## config.mk

```make
export PLATFORM = asap7
export DESIGN_NAME = swap_reg_ctrl
export DESIGN_NICKNAME = d
export VERILOG_FILES = /design/src/rtl/swap_reg_ctrl.sv
export SDC_FILE = /design/constraint.sdc
export NUM_CORES = 1
export LEC_CHECK = 0
export ABC_CLOCK_PERIOD_IN_PS = 225
export BUFFER_PORTS_ARGS = -buffer_cell BUFx2_ASAP7_75t_R
export CAP_MARGIN = 20
export CORE_UTILIZATION = 45
export CORNER = TC
export CTS_BUF_LIST = BUFx8_ASAP7_75t_R BUFx16f_ASAP7_75t_R
export CTS_CLUSTER_SIZE = 14
export DETAILED_ROUTE_END_ITERATION = 16
export PLACE_DENSITY = 0.73
export REMOVE_ABC_BUFFERS = 1
export SYNTH_ARGS = -nofsm -noshare
export SYNTH_HDL_FRONTEND = slang
export SYNTH_SLANG_ARGS = --single-unit
```

## constraint.sdc

```tcl
# times in ps, capacitances in fF
create_clock -name clk -period 225 [get_ports clk]
set_clock_uncertainty 5 [all_clocks]
set_input_delay 45 -clock clk [delete_from_list [all_inputs] [get_ports clk]]
set_output_delay 45 -clock clk [all_outputs]
set_load 1 [all_outputs]
```

## src/rtl/swap_reg_ctrl.sv

```systemverilog
// Sequencing controller for the three-register swap datapath: accepts MOVE/SWAP
// commands and steps the bus mux select and register load enables.
module swap_reg_ctrl #(
  parameter int TEMP_IDX = 3
) (
  input  logic       clk,
  input  logic       reset_n,
  input  logic       cmd_valid,
  output logic       cmd_ready,
  input  logic       cmd_op,
  input  logic [1:0] cmd_src,
  input  logic [1:0] cmd_dst,
  output logic [1:0] s,
  output logic [2:0] ld,
  output logic       busy,
  output logic       done,
  output logic       err
);

  localparam logic [1:0] TEMP_SEL = 2'(TEMP_IDX);

  localparam logic [2:0] ST_IDLE = 3'd0;
  localparam logic [2:0] ST_MV   = 3'd1;
  localparam logic [2:0] ST_SW1  = 3'd2;
  localparam logic [2:0] ST_SW2  = 3'd3;
  localparam logic [2:0] ST_SW3  = 3'd4;
  localparam logic [2:0] ST_DONE = 3'd5;
  localparam logic [2:0] ST_ERR  = 3'd6;

  logic [2:0] state_q, state_d;
  logic [1:0] src_q, src_d;
  logic [1:0] dst_q, dst_d;
  logic       illegal;

  // Register index 1..3 to its one-hot load enable; index 0 (data_in) loads nothing.
  function automatic logic [2:0] dec_ld(input logic [1:0] idx);
    case (idx)
      2'd1:    dec_ld = 3'b001;
      2'd2:    dec_ld = 3'b010;
      2'd3:    dec_ld = 3'b100;
      default: dec_ld = 3'b000;
    endcase
  endfunction

  always_comb begin
    if (cmd_op) begin
      illegal = (cmd_src == 2'd0) || (cmd_dst == 2'd0) ||
                (cmd_src == TEMP_SEL) || (cmd_dst == TEMP_SEL) ||
                (cmd_src == cmd_dst);
    end else begin
      illegal = (cmd_dst == 2'd0);
    end
  end

  always_comb begin
    state_d = state_q;
    src_d   = src_q;
    dst_d   = dst_q;
    case (state_q)
      ST_IDLE: begin
        if (cmd_valid) begin
          src_d = cmd_src;
          dst_d = cmd_dst;
          if (illegal)     state_d = ST_ERR;
          else if (cmd_op) state_d = ST_SW1;
          else             state_d = ST_MV;
        end
      end
      ST_MV:   state_d = ST_DONE;
      ST_SW1:  state_d = ST_SW2;
      ST_SW2:  state_d = ST_SW3;
      ST_SW3:  state_d = ST_DONE;
      ST_DONE: state_d = ST_IDLE;
      ST_ERR:  state_d = ST_IDLE;
      default: state_d = ST_IDLE;
    endcase
  end

  always_ff @(posedge clk or negedge reset_n) begin
    if (!reset_n) begin
      state_q <= ST_IDLE;
      src_q   <= 2'd0;
      dst_q   <= 2'd0;
    end else begin
      state_q <= state_d;
      src_q   <= src_d;
      dst_q   <= dst_d;
    end
  end

  // SWAP rotates a -> temp, b -> a, temp -> b with a = src and b = dst.
  always_comb begin
    s         = 2'd0;
    ld        = 3'b000;
    done      = 1'b0;
    err       = 1'b0;
    cmd_ready = (state_q == ST_IDLE);
    busy      = (state_q != ST_IDLE);
    case (state_q)
      ST_MV: begin
        s  = src_q;
        ld = dec_ld(dst_q);
      end
      ST_SW1: begin
        s  = src_q;
        ld = dec_ld(TEMP_SEL);
      end
      ST_SW2: begin
        s  = dst_q;
        ld = dec_ld(src_q);
      end
      ST_SW3: begin
        s  = TEMP_SEL;
        ld = dec_ld(dst_q);
      end
      ST_DONE: done = 1'b1;
      ST_ERR:  err  = 1'b1;
      default: ;
    endcase
  end

endmodule
```

==> results of run 1 <==
stage by stage:
step | utilization [%] | setup slack [ps] | power (mW)
global placement | 63.5 | -3.34 | 0.309
floorplan | - | -17.9 | 0.232
CTS | 71.2 | -49.2 | 0.404
global route | 72.5 | -52.3 | 0.428
detailed placement | 63.5 | -7.36 | 0.311
finish | 72.5 | -45.9 | 0.412
cells in the mapped netlist, drive strengths merged:
library cell / instances
AO32: 1
XOR2: 1
OA211: 1
AND4: 4
OAI22: 2
OA21: 2
XNOR2: 1
TIEHI: 1
INV: 13
OR2: 4
NAND2: 1
AND3: 5
OR4: 2
AND2: 1
BUF: 4
DFFASRHQN: 7
AO21: 11
NOR2: 6
metal layers:
layer,vias to the layer above,routed length (um)
M7,-,0
M6,0,0
M5,0,11
M4,12,15
M3,35,88
M2,368,58
M1,288,-
cell type report:
cell class | instances | area, sq um
timing repair buffer | 31 | 2.95
sequential | 7 | 2.65
clock inverter | 1 | 0.0437
multi-input combinational | 42 | 4.42
tie | 7 | 0.306
inverter | 13 | 0.758
tap | 30 | 0.875
clock buffer | 3 | 0.525
fill | 98 | 4.75
kinds of logic (layout without fill, tap and decap cells):
logic type             Yosys count  count (layout)  share of synthesized area (%)
flip-flops                       7               7                           31.8
AND/OR/NAND/NOR                 23              23                           27.4
XOR/XNOR                         2               2                           3.85
other                            1               7                          0.524
AO/OA/AOI/OAI                   17              17                           21.0
buffers and inverters           17              48                           15.4
power groups by stage:
stage / Sequential, mW / Clock (mW) / Combinational, mW
5_1_grt: 0.0759 / 0.0637 / 0.289
4_1_cts: 0.0738 / 0.0615 / 0.268
3_5_place_dp: 0.0738 / 0 / 0.238
2_1_floorplan: 0.0954 / 0 / 0.137
6_report: 0.0746 / 0.0612 / 0.277
3_3_place_gp: 0.0734 / 0 / 0.236
registers in the layout, summed over array words and instances, names as in the netlist:
register / count
state_q: 3
dst_q: 2
src_q: 2
repair_timing:
item | in CTS | in global routing
setup endpoints to repair | 13 | 13
cloned | 0 | 0
setup buffers | 4 | 0
hold buffers | 1 | 0
pin swaps | 13 | 1
hold endpoints to repair | 7 | 0
gates resized for setup | 13 | 6
critical path, delay by kind of cell (launching register included):
| family | cells | cell delay, ps |
|---|---|---|
| flip-flops | 1 | 65 |
| XOR/XNOR | 1 | 32 |
| buffers and inverters | 2 | 46 |
| AO/OA/AOI/OAI | 2 | 35 |
worst max-delay path by stage:
stage	to	slack, ps	startpoint	cells after the start
2_1_floorplan	ld[1]	-18	state_q[0]	3
3_3_place_gp	s[1]	-3	state_q[0]	5
3_5_place_dp	s[0]	-7	state_q[0]	5
4_1_cts	s[1]	-49	state_q[0]	5
5_1_grt	s[0]	-52	state_q[0]	5
6_report	s[0]	-46	state_q[0]	5
==> key figures, run 1 <==
Worst setup path
  • Worst setup EP type: output port
  • R2r endpoint: src_q[0]
  • Worst path max stage delay: 65 ps
  • Critical path type: reg -> out
  • R2R depth: 8
  • Critical path, cell by cell: BUFx6f, XNOR2x2, OAI22x1, AO21x1, BUFx3
  • Worst setup SP type: register
  • Reg2Reg Setup Slack: -24 ps
  • RR Startpoint: state_q[1]
  • Crit path max-delay cell type: DFFASRHQNx1
  • CP Data Required Time: roughly 180 ps
  • Max FO, Critical Path: 7
  • CP arrival: 221 ps

Yosys
  • Synthesized area per cell: ~0.12 sq um
  • Sequential area share after synthesis: 31.8%
  • Dominant cells by area after synthesis: DFFASRHQNx1 32%, AO21x1 7.3%, NOR2x1 6.3%
  • Number of synthesis warnings: 1
  • Post-synthesis cell area: 8.34 sq um
  • Library cells used by synthesis: 26
  • Post-synth top area share: between 30% and 40%
  • Synth area leader: DFFASRHQNx1
  • Synth Instances: 67
  • Synth Register Bits: 7

STA
  • Final worst slack: -45.9 ps
  • Min Tclk post-route: approximately 270 ps
  • RSZ-0062 raised after global routing: yes
  • Max_slew headroom: about four fifths
  • Setup TNS Final: -459 ps
  • Hold Worst Slack: around 10 ps
  • Period utilization: 120%
  • Fmax: 3.69 GHz
  • Slew Limit Fails: 0
  • Final setup violation count: 13
  • Slew @ Worst Pin: around 59 ps
  • Final number of hold-violating endpoints: 0

Global route
  • M4 Track Usage GR: 2.27%
  • First-pass GRT wire length: 298 um
  • Grt peak-use layer: M3
  • Vias in the first global route: just over 700
  • M2 usage: 11.1%
  • Largest net degree at the start of global routing: 9
  • Gr usage total: under 10%
  • Grt total ovfl: 0
  • M3 Use GR: 11.4%

Finish
  • Most frequent cells in the layout: 17 x BUFx3, 10 x INVx1, 8 x BUFx2
  • Share of cells above drive strength 1: approximately half
  • Final instance area: between 10 and 15 sq um
  • Most common cell after layout, fill and taps aside: BUFx3
  • Area grow syn2layout: 50.2%
  • NumNets Final: 113
  • N_diodes: 0
  • Finished Layout Cells: between 100 and 150

Flow run
  • Maxcap violations: 0

Outcome
  • Status: complete, but fails checks
  • Failing checks: setup timing

Floorplan
  • Die Y: 6.30 um
  • Initial Utilization: about half
  • Row cnt: 15
  • Io pins: 17
  • Core area: 17.3 sq um
  • DIE AREA: between 30 and 40 sq um
  • Die width: 6.30 um

Route
  • DR pass1 iterations: 2
  • Vias/cell: 5.25
  • Final WL: 173 um
  • WL/cell: 1.29 um
  • ANT nets after route: 0
  • Initial DRC Count: 16
  • Via Count: 703
  • DRC: 0

Pwr
  • Power Internal: roughly 0.27 mW
  • Maximum vdd drop: 0.00827 V
  • Comb pwr share: approximately 67%
  • Clk network pwr share: 14.8%
  • Pleak: ~11 nW
  • Sequential share of power: 18.1%
  • PwrDens: 32900 nW/um^2
  • P_sw: 0.140 mW
  • Sw frac: 33.9%

CTS
  • Clk Latency, worst-skew pair: 41 ps
  • Clk pin slew, worst setup/hold paths: 10 ps
  • CTS Sinks: 7
  • TritonCTS buffer count: 3
  • CTS max path bufs: 2
  • Root Buffer: BUFx8
  • H-tree depth: 1
  • CTS tree: built

Hold path
  • HP Class: in -> async

Placed design
  • HPWL Detailed: 131 um
  • Placed Cells: between 100 and 150
  • PortBufs: 16
  • Placer Congestion: around 0.52
  • Placement-stage cell area: 11.0 sq um
Note: power is estimated with default switching activity, not from simulation.
==> run 2: changes to the inputs <==
Settings changed: CELL_PAD_IN_SITES_DETAIL_PLACEMENT set to 1, CELL_PAD_IN_SITES_GLOBAL_PLACEMENT set to 2, CORE_UTILIZATION 45 to 29, PLACE_DENSITY 0.73 to not set, PLACE_DENSITY_LB_ADDON set to 0.1, SLEW_MARGIN set to 10.
==> run 2 against run 1 <==
Against the previous run:
- the run still ends with setup timing unresolved
- maximum frequency barely moved
- via count rose by 2.0%
- register-to-register slack got worse by 3 ps
- core utilization fell by 24 points
- critical endpoint is now s[1]
- largest cell class unchanged
- largest power group unchanged
==> key figures, run 2 (synthesized netlist as in run 1, its figures left out) <==
Finish
  • Fillers: 197 (+100%)
  • Most frequent cells in the layout: 16 x BUFx3, 10 x INVx1, 9 x BUFx2, 8 x BUFx6f
  • Top flop regs: state_q: 3 flops, dst_q: 2 flops, src_q: 2 flops
  • Most common cell after layout, fill and taps aside: BUFx3
  • N_diodes: 0 (unchanged)
  • Multi-input logic area: 4.42 sq um (unchanged)
  • Max FFs per register: 3 (unchanged)
  • Area grow syn2layout: 56.6%
  • Final instance area: 13.1 sq um (+4.3%)
  • Reg with most FFs: state_q
  • FF+latch area: 2.65 sq um (unchanged)
  • Share of cells above drive strength 1: 51.9% (+0.93 points)
  • NumNets Final: 115 (+1.8%)

Route
  • Via Count: 717 (+2.0%)
  • Final WL: 197 um (+14%)
  • ANT nets after route: 0 (unchanged)
  • WL/cell: 1.37 um (+6.0%)
  • DRC: 0 (unchanged)
  • DR pass1 iterations: 2 (unchanged)
  • Initial DRC Count: 16 (unchanged)
  • Vias/cell: 4.98 (-5.1%)

Floorplan
  • Initial Utilization: 30.7% (-18 points)
  • DIE AREA: 54.2 sq um (+36%)
  • Core area: 27.1 sq um (+57%)
  • Die width: 7.36 um (+17%)
  • Io pins: 17 (unchanged)
  • Row cnt: 19 (+4)
  • Die Y: 7.36 um (+17%)

Pwr
  • Total Power: 0.432 mW (+4.7%)
  • Maximum vdd drop: 0.0119 V (+44%)
  • Pleak: 11.6 nW (+3.2%)
  • Clk network pwr share: 13.9% (-0.9 points)
  • PwrDens: 33000 nW/um^2 (+0.37%)
  • P_sw: 0.146 mW (+4.4%)
  • Sw frac: 33.8% (-0.10 points)
  • Sequential share of power: 17.7% (-0.4 points)
  • Comb pwr share: 68.4% (+1.3 points)
  • Power Internal: 0.286 mW (+4.9%)

Global route
  • Largest net degree at the start of global routing: 11 (+2)
  • Vias in the first global route: 698 (-1.6%)
  • Gr usage total: 4.74% (-1.2 points)
  • Grt total ovfl: 0 (unchanged)
  • First-pass GRT wire length: 306 um (+2.7%)

CTS
  • Root Buffer: BUFx8
  • H-tree depth: 1 (unchanged)
  • CTS tree: built
  • CTS Sinks: 7 (unchanged)
  • Clk Latency, worst-skew pair: 41 ps (about the same)
  • TritonCTS buffer count: 3 (unchanged)
  • Clk pin slew, worst setup/hold paths: 10 ps (about the same)
  • CTS max path bufs: 2 (unchanged)

Worst setup path
  • Worst setup SP type: register
  • Max FO, Critical Path: 6 (-1)
  • Largest delay contributor family on the critical path: flip-flops
  • Critical path type: reg -> out
  • WP buf/inv: 2 (unchanged)
  • Critical path, cell by cell: BUFx6f, XNOR2x2, OAI22x1, AO21x1, BUFx3
  • CP Data Required Time: 175 ps (about the same)
  • Worst path max stage delay: 65 ps (about the same)
  • CP arrival: 221 ps (about the same)
  • Reg2Reg Setup Slack: -28 ps (-3 ps)
  • Crit path max-delay cell type: DFFASRHQNx1
  • Worst setup EP type: output port

STA
  • Period utilization: 121% (about the same)
  • Max_slew headroom: 84.8% (+3.1 points)
  • Final setup violation count: 13 (unchanged)
  • Min Tclk post-route: 271 ps (+0.270 ps)
  • Final number of hold-violating endpoints: 0 (unchanged)
  • Fmax: 3.69 GHz (about the same)
  • RSZ-0062 raised after global routing: yes
  • Final worst slack: -46.2 ps (-0.270 ps)
  • Slew @ Worst Pin: 48.8 ps (-9.88 ps)
  • Slew Limit Fails: 0 (unchanged)

Placed design
  • PortBufs: 16 (unchanged)
  • HPWL Detailed: 152 um (+16%)
  • Placer Congestion: 0.459 (-12%)
  • Placement-stage cell area: 11.1 sq um (+1.3%)

Outcome
  • Failing checks: setup timing
  • Status: complete, but fails checks

Hold path
  • HP Class: in -> async

Flow run
  • Maxcap violations: 0 (unchanged)
==> run 2: layer usage <==
| layer | global-route usage (%) | routed length [um] |
|---|---|---|
| M7 | 0 | 0 |
| M6 | 0 | 0 |
| M5 | 2.14 | 8 |
| M4 | 2.42 | 18 |
| M3 | 8.58 | 97 |
| M2 | 10.2 | 73 |
==> run 2: stage by stage <==
step	setup TNS (ps)	std cells	utilization, %	hold slack [ps]	setup slack, ps
CTS	-478	139	45.2	11.2	-47.0
global placement	-27.7	132	40.9	38.9	-4.95
detailed placement	-38.6	132	40.9	39.0	-8.08
finish	-484	144	48.1	10.6	-46.2
floorplan	-79.2	69	-	18.8	-17.9
global route	-558	144	48.1	12.4	-52.9
==> run 2: power groups by stage <==
stage	logic [mW]	clock network [mW]	registers, mW
3_3_place_gp	0.237	0	0.0777
3_5_place_dp	0.235	0	0.0779
4_1_cts	0.259	0.0607	0.0776
2_1_floorplan	0.137	0	0.0954
6_report	0.295	0.0602	0.0763
5_1_grt	0.308	0.0623	0.0776
==> run 2: final cells by class <==
class,instances,area share (%)
Tap cell,38,8.48
Tie cell,7,2.34
Inverter,13,6.03
Clock buffer,3,4.02
Multi-Input combinational cell,42,33.8
Timing Repair Buffer,33,24.7
Clock inverter,1,0.335
Sequential cell,7,20.3
==> run 2: repair_timing <==
action / CTS / global route
resized for setup: 12 / 11
endpoints found under the setup margin: 13 / 13
hold buffers: 1 / 0
hold endpoints to repair: 7 / 0
pin swaps: 11 / 1
setup buffers: 2 / 4
cloned: 0 / 1
==> run 2: worst reg2reg max path, stage by stage, from the launching register on <==
cell and delay (ps):
DFFASRHQNx1 62, BUFx3 27, BUFx6f 20, NAND2x1 18
OR2x6 28, INVx8 8, BUFx6f 15, AND2x4 23
NOR2x1 12, AO21x2 18
==> run 2: path summary, 6_finish.rpt <==
path / from / end / cells after the start
worst max register to register: state_q[2] / src_q[0] / 9
worst min register to register: src_q[0] / src_q[0] / 2
max in group asynchronous: reset_n / dst_q[0] / 2
min in group clk: cmd_dst[0] / dst_q[0] / 2
worst max-delay path: state_q[0] / s[1] / 5
worst min-delay path: reset_n / state_q[1] / 2
==> run 3: changes to the inputs <==
Settings changed: ABC_AREA set to 1, CORE_UTILIZATION 29 to 30.
==> run 3 against run 2 <==
Against the previous run:
- the run still ends with setup timing unresolved
- largest power group unchanged
- final area rose by 17%
- critical endpoint is now ld[2]
- highest routed layer unchanged
- hold slack lost 0.39 ps
- routed wire length is 5.1% lower
- core utilization up 3.7 points
- sequential power up 10%
- clock-buffer cell count unchanged
- combinational power is 19% higher
==> key figures, run 3 <==
Pwr
  • PwrDens: 32400 nW/um^2 (-2.0%)
  • Maximum vdd drop: 0.0108 V (-9.6%)
  • Pleak: 13.0 nW (+12%)
  • Total Power: 0.494 mW (+15%)

Placed design
  • PortBufs: 16 (unchanged)
  • Placed Cells: 145 (+9.8%)
  • Post-Place Setup Slack: -22.3 ps (-14.2 ps)
  • Placer Congestion: 0.468 (+2.1%)
  • HPWL Detailed: 155 um (+1.9%)

CTS
  • Clk pin slew, worst setup/hold paths: 10 ps (about the same)
  • CTS tree: built
  • H-tree depth: 1 (unchanged)
  • CTS max path bufs: 2 (unchanged)
  • Clk Latency, worst-skew pair: 41 ps (about the same)
  • Root Buffer: BUFx8
  • CTS Sinks: 7 (unchanged)
  • TritonCTS buffer count: 3 (unchanged)

Route
  • WL/cell: 1.18 um (-14%)
  • Final WL: 187 um (-5.1%)
  • ANT nets after route: 0 (unchanged)
  • Initial DRC Count: 9 (-7)
  • DR pass1 iterations: 2 (unchanged)
  • Vias/cell: 4.53 (-9.1%)
  • Via Count: 720 (+0.42%)
  • DRC: 0 (unchanged)

Outcome
  • Status: complete, but fails checks
  • Failing checks: setup timing

Floorplan
  • DIE AREA: 56.3 sq um (+3.8%)
  • Die Y: 7.50 um (+1.9%)
  • Row cnt: 20 (+1)
  • Core area: 29.5 sq um (+8.5%)
  • Initial Utilization: 30.8% (+0.12 points)
  • Die width: 7.50 um (+1.9%)
  • Io pins: 17 (unchanged)

Yosys
  • Sequential area share after synthesis: 29.2% (-2.6 points)
  • Post-synth top area share: 29.2% (-2.6 points)
  • Synth area leader: DFFASRHQNx1
  • Number of synthesis warnings: 1 (unchanged)
  • Synthesized area per cell: 0.126 sq um (+1.3%)
  • Library cells used by synthesis: 17 (-35%)
  • Main flop type after synthesis: DFFASRHQNx1
  • Synth top cells by count: 11 x NAND2x1, 11 x NOR2x1, 9 x INVx1, 8 x AOI21x1, 7 x DFFASRHQNx1
  • Post-synthesis async set-or-reset flop share: 100% (unchanged)
  • Synth Register Bits: 7 (unchanged)
  • Dominant cells by area after synthesis: DFFASRHQNx1 29%, NAND2x1 11%, NOR2x1 11%
  • Synth Instances: 72 (+7.5%)
  • Post-synthesis cell area: 9.08 sq um (+8.9%)

Finish
  • Max FFs per register: 3 (unchanged)
  • Reg with most FFs: state_q
  • Finished Layout Cells: 159 (+10%)
  • Most common cell after layout, fill and taps aside: BUFx3
  • N_diodes: 0 (unchanged)
  • Top flop regs: state_q: 3 flops, dst_q: 2 flops, src_q: 2 flops
  • Most frequent cells in the layout: 23 x BUFx3, 10 x BUFx6f, 9 x NOR2x1
  • Share of cells above drive strength 1: 50.4% (-1.5 points)
  • Fillers: 211 (+7.1%)
  • NumNets Final: 128 (+11%)
  • Area grow syn2layout: 68.1%

STA
  • Hold Worst Slack: 10.2 ps (-0.391 ps)
  • Setup TNS Final: -468 ps (+16.0 ps)
  • Final number of hold-violating endpoints: 0 (unchanged)
  • Slew @ Worst Pin: 52.7 ps (+3.95 ps)
  • RSZ-0062 raised after global routing: yes
  • Period utilization: 126% (+5.5 points)
  • Max_slew headroom: 83.5% (-1.2 points)
  • Min Tclk post-route: 284 ps (+12.4 ps)
  • Final setup violation count: 14 (+1)
  • Final worst slack: -58.6 ps (-12.4 ps)
  • Fmax: 3.53 GHz (-4.4%)
  • Slew Limit Fails: 0 (unchanged)

Worst setup path
  • Crit path max-delay cell type: DFFASRHQNx1
  • Worst setup SP type: register
  • CP arrival: 234 ps (+12 ps)
  • Max FO, Critical Path: 5 (-1)
  • Critical path type: reg -> out
  • CP Data Required Time: 175 ps (about the same)
  • Worst path max stage delay: 68 ps (+3 ps)
  • Worst setup EP type: output port
  • Largest delay contributor family on the critical path: flip-flops
  • WP buf/inv: 2 (unchanged)
  • Critical path, cell by cell: BUFx3, NAND3x2, AOI21x1, NAND2x1, NAND2x1, BUFx3

Flow run
  • Maxcap violations: 0 (unchanged)

Global route
  • Largest net degree at the start of global routing: 8 (-3)
  • First-pass GRT wire length: 340 um (+11%)
  • Vias in the first global route: 793 (+14%)
  • Gr usage total: 4.69% (-0.049 points)
  • Grt total ovfl: 0 (unchanged)

Hold path
  • HP Class: in -> async
-- run 3: changes by cell type in the layout (fill, tap and decap cells not counted), sizes merged, moves of 5 or more --
cell,before,now
NOR2,6,11
AO21,11,4
OAI21,0,6
BUF,36,44
AOI21,0,8
NAND2,1,12
-- run 3: kinds of logic after synthesis --
group           Yosys count  synth area share [%]
compound gates           21                  25.7
simple gates             29                  33.2
other cells               1                 0.482
flops                     7                  29.2
buf+inv                  14                  11.4
-- run 3: layout make-up --
cell class,count,area (sq um),share of cell area [%]
Clock buffer,3,0.525,3.44
Timing Repair Buffer,41,4.05,26.6
Tap cell,40,1.17,7.64
Inverter,10,0.496,3.25
Tie cell,7,0.306,2.01
Multi-Input combinational cell,50,6.02,39.4
Sequential cell,7,2.65,17.4
Clock inverter,1,0.0437,0.287
-- run 3: per-stage QoR --
stage	util [%]	cell area, sq um
final	51.8	15.3
after global routing	51.8	15.3
after CTS	49.1	14.5
after detailed placement	42.1	12.4
after global placement	42.1	12.4
after floorplan	-	8.76
-- run 3: path summary, 6_finish.rpt --
check,from,end,slack (ps),cells past startpoint
min,reset_n,state_q[0],10,2
max,state_q[0],ld[2],-59,6
min in group clk,cmd_src[1],src_q[1],25,3
min reg2reg,src_q[1],src_q[1],61,1
max in group asynchronous,reset_n,src_q[1],192,2
max reg2reg,state_q[2],src_q[0],-21,7
-- run 3: what timing repair did --
| action | CTS | global route |
|---|---|---|
| hold buffers | 1 | 0 |
| setup buffers | 6 | 8 |
| hold endpoints to repair | 7 | 0 |
| setup endpoints to repair | 14 | 16 |
| pin swaps | 8 | 11 |
| gates resized for setup | 25 | 9 |
-- run 3: metal layers --
layer | vias to the layer above | wire length [um] | track usage (%)
M7 | - | 0 | 0
M6 | 0 | 0 | 0
M5 | 0 | 4 | 1.78
M4 | 6 | 9 | 1.60
M3 | 21 | 100 | 10.0
M2 | 381 | 73 | 9.36
M1 | 312 | - | -
-- run 3: power by group --
group	switching, mW	internal [mW]	total, mW
registers	0.0216	0.0624	0.0841
clock network	0.0142	0.0457	0.0599
logic	0.161	0.190	0.350
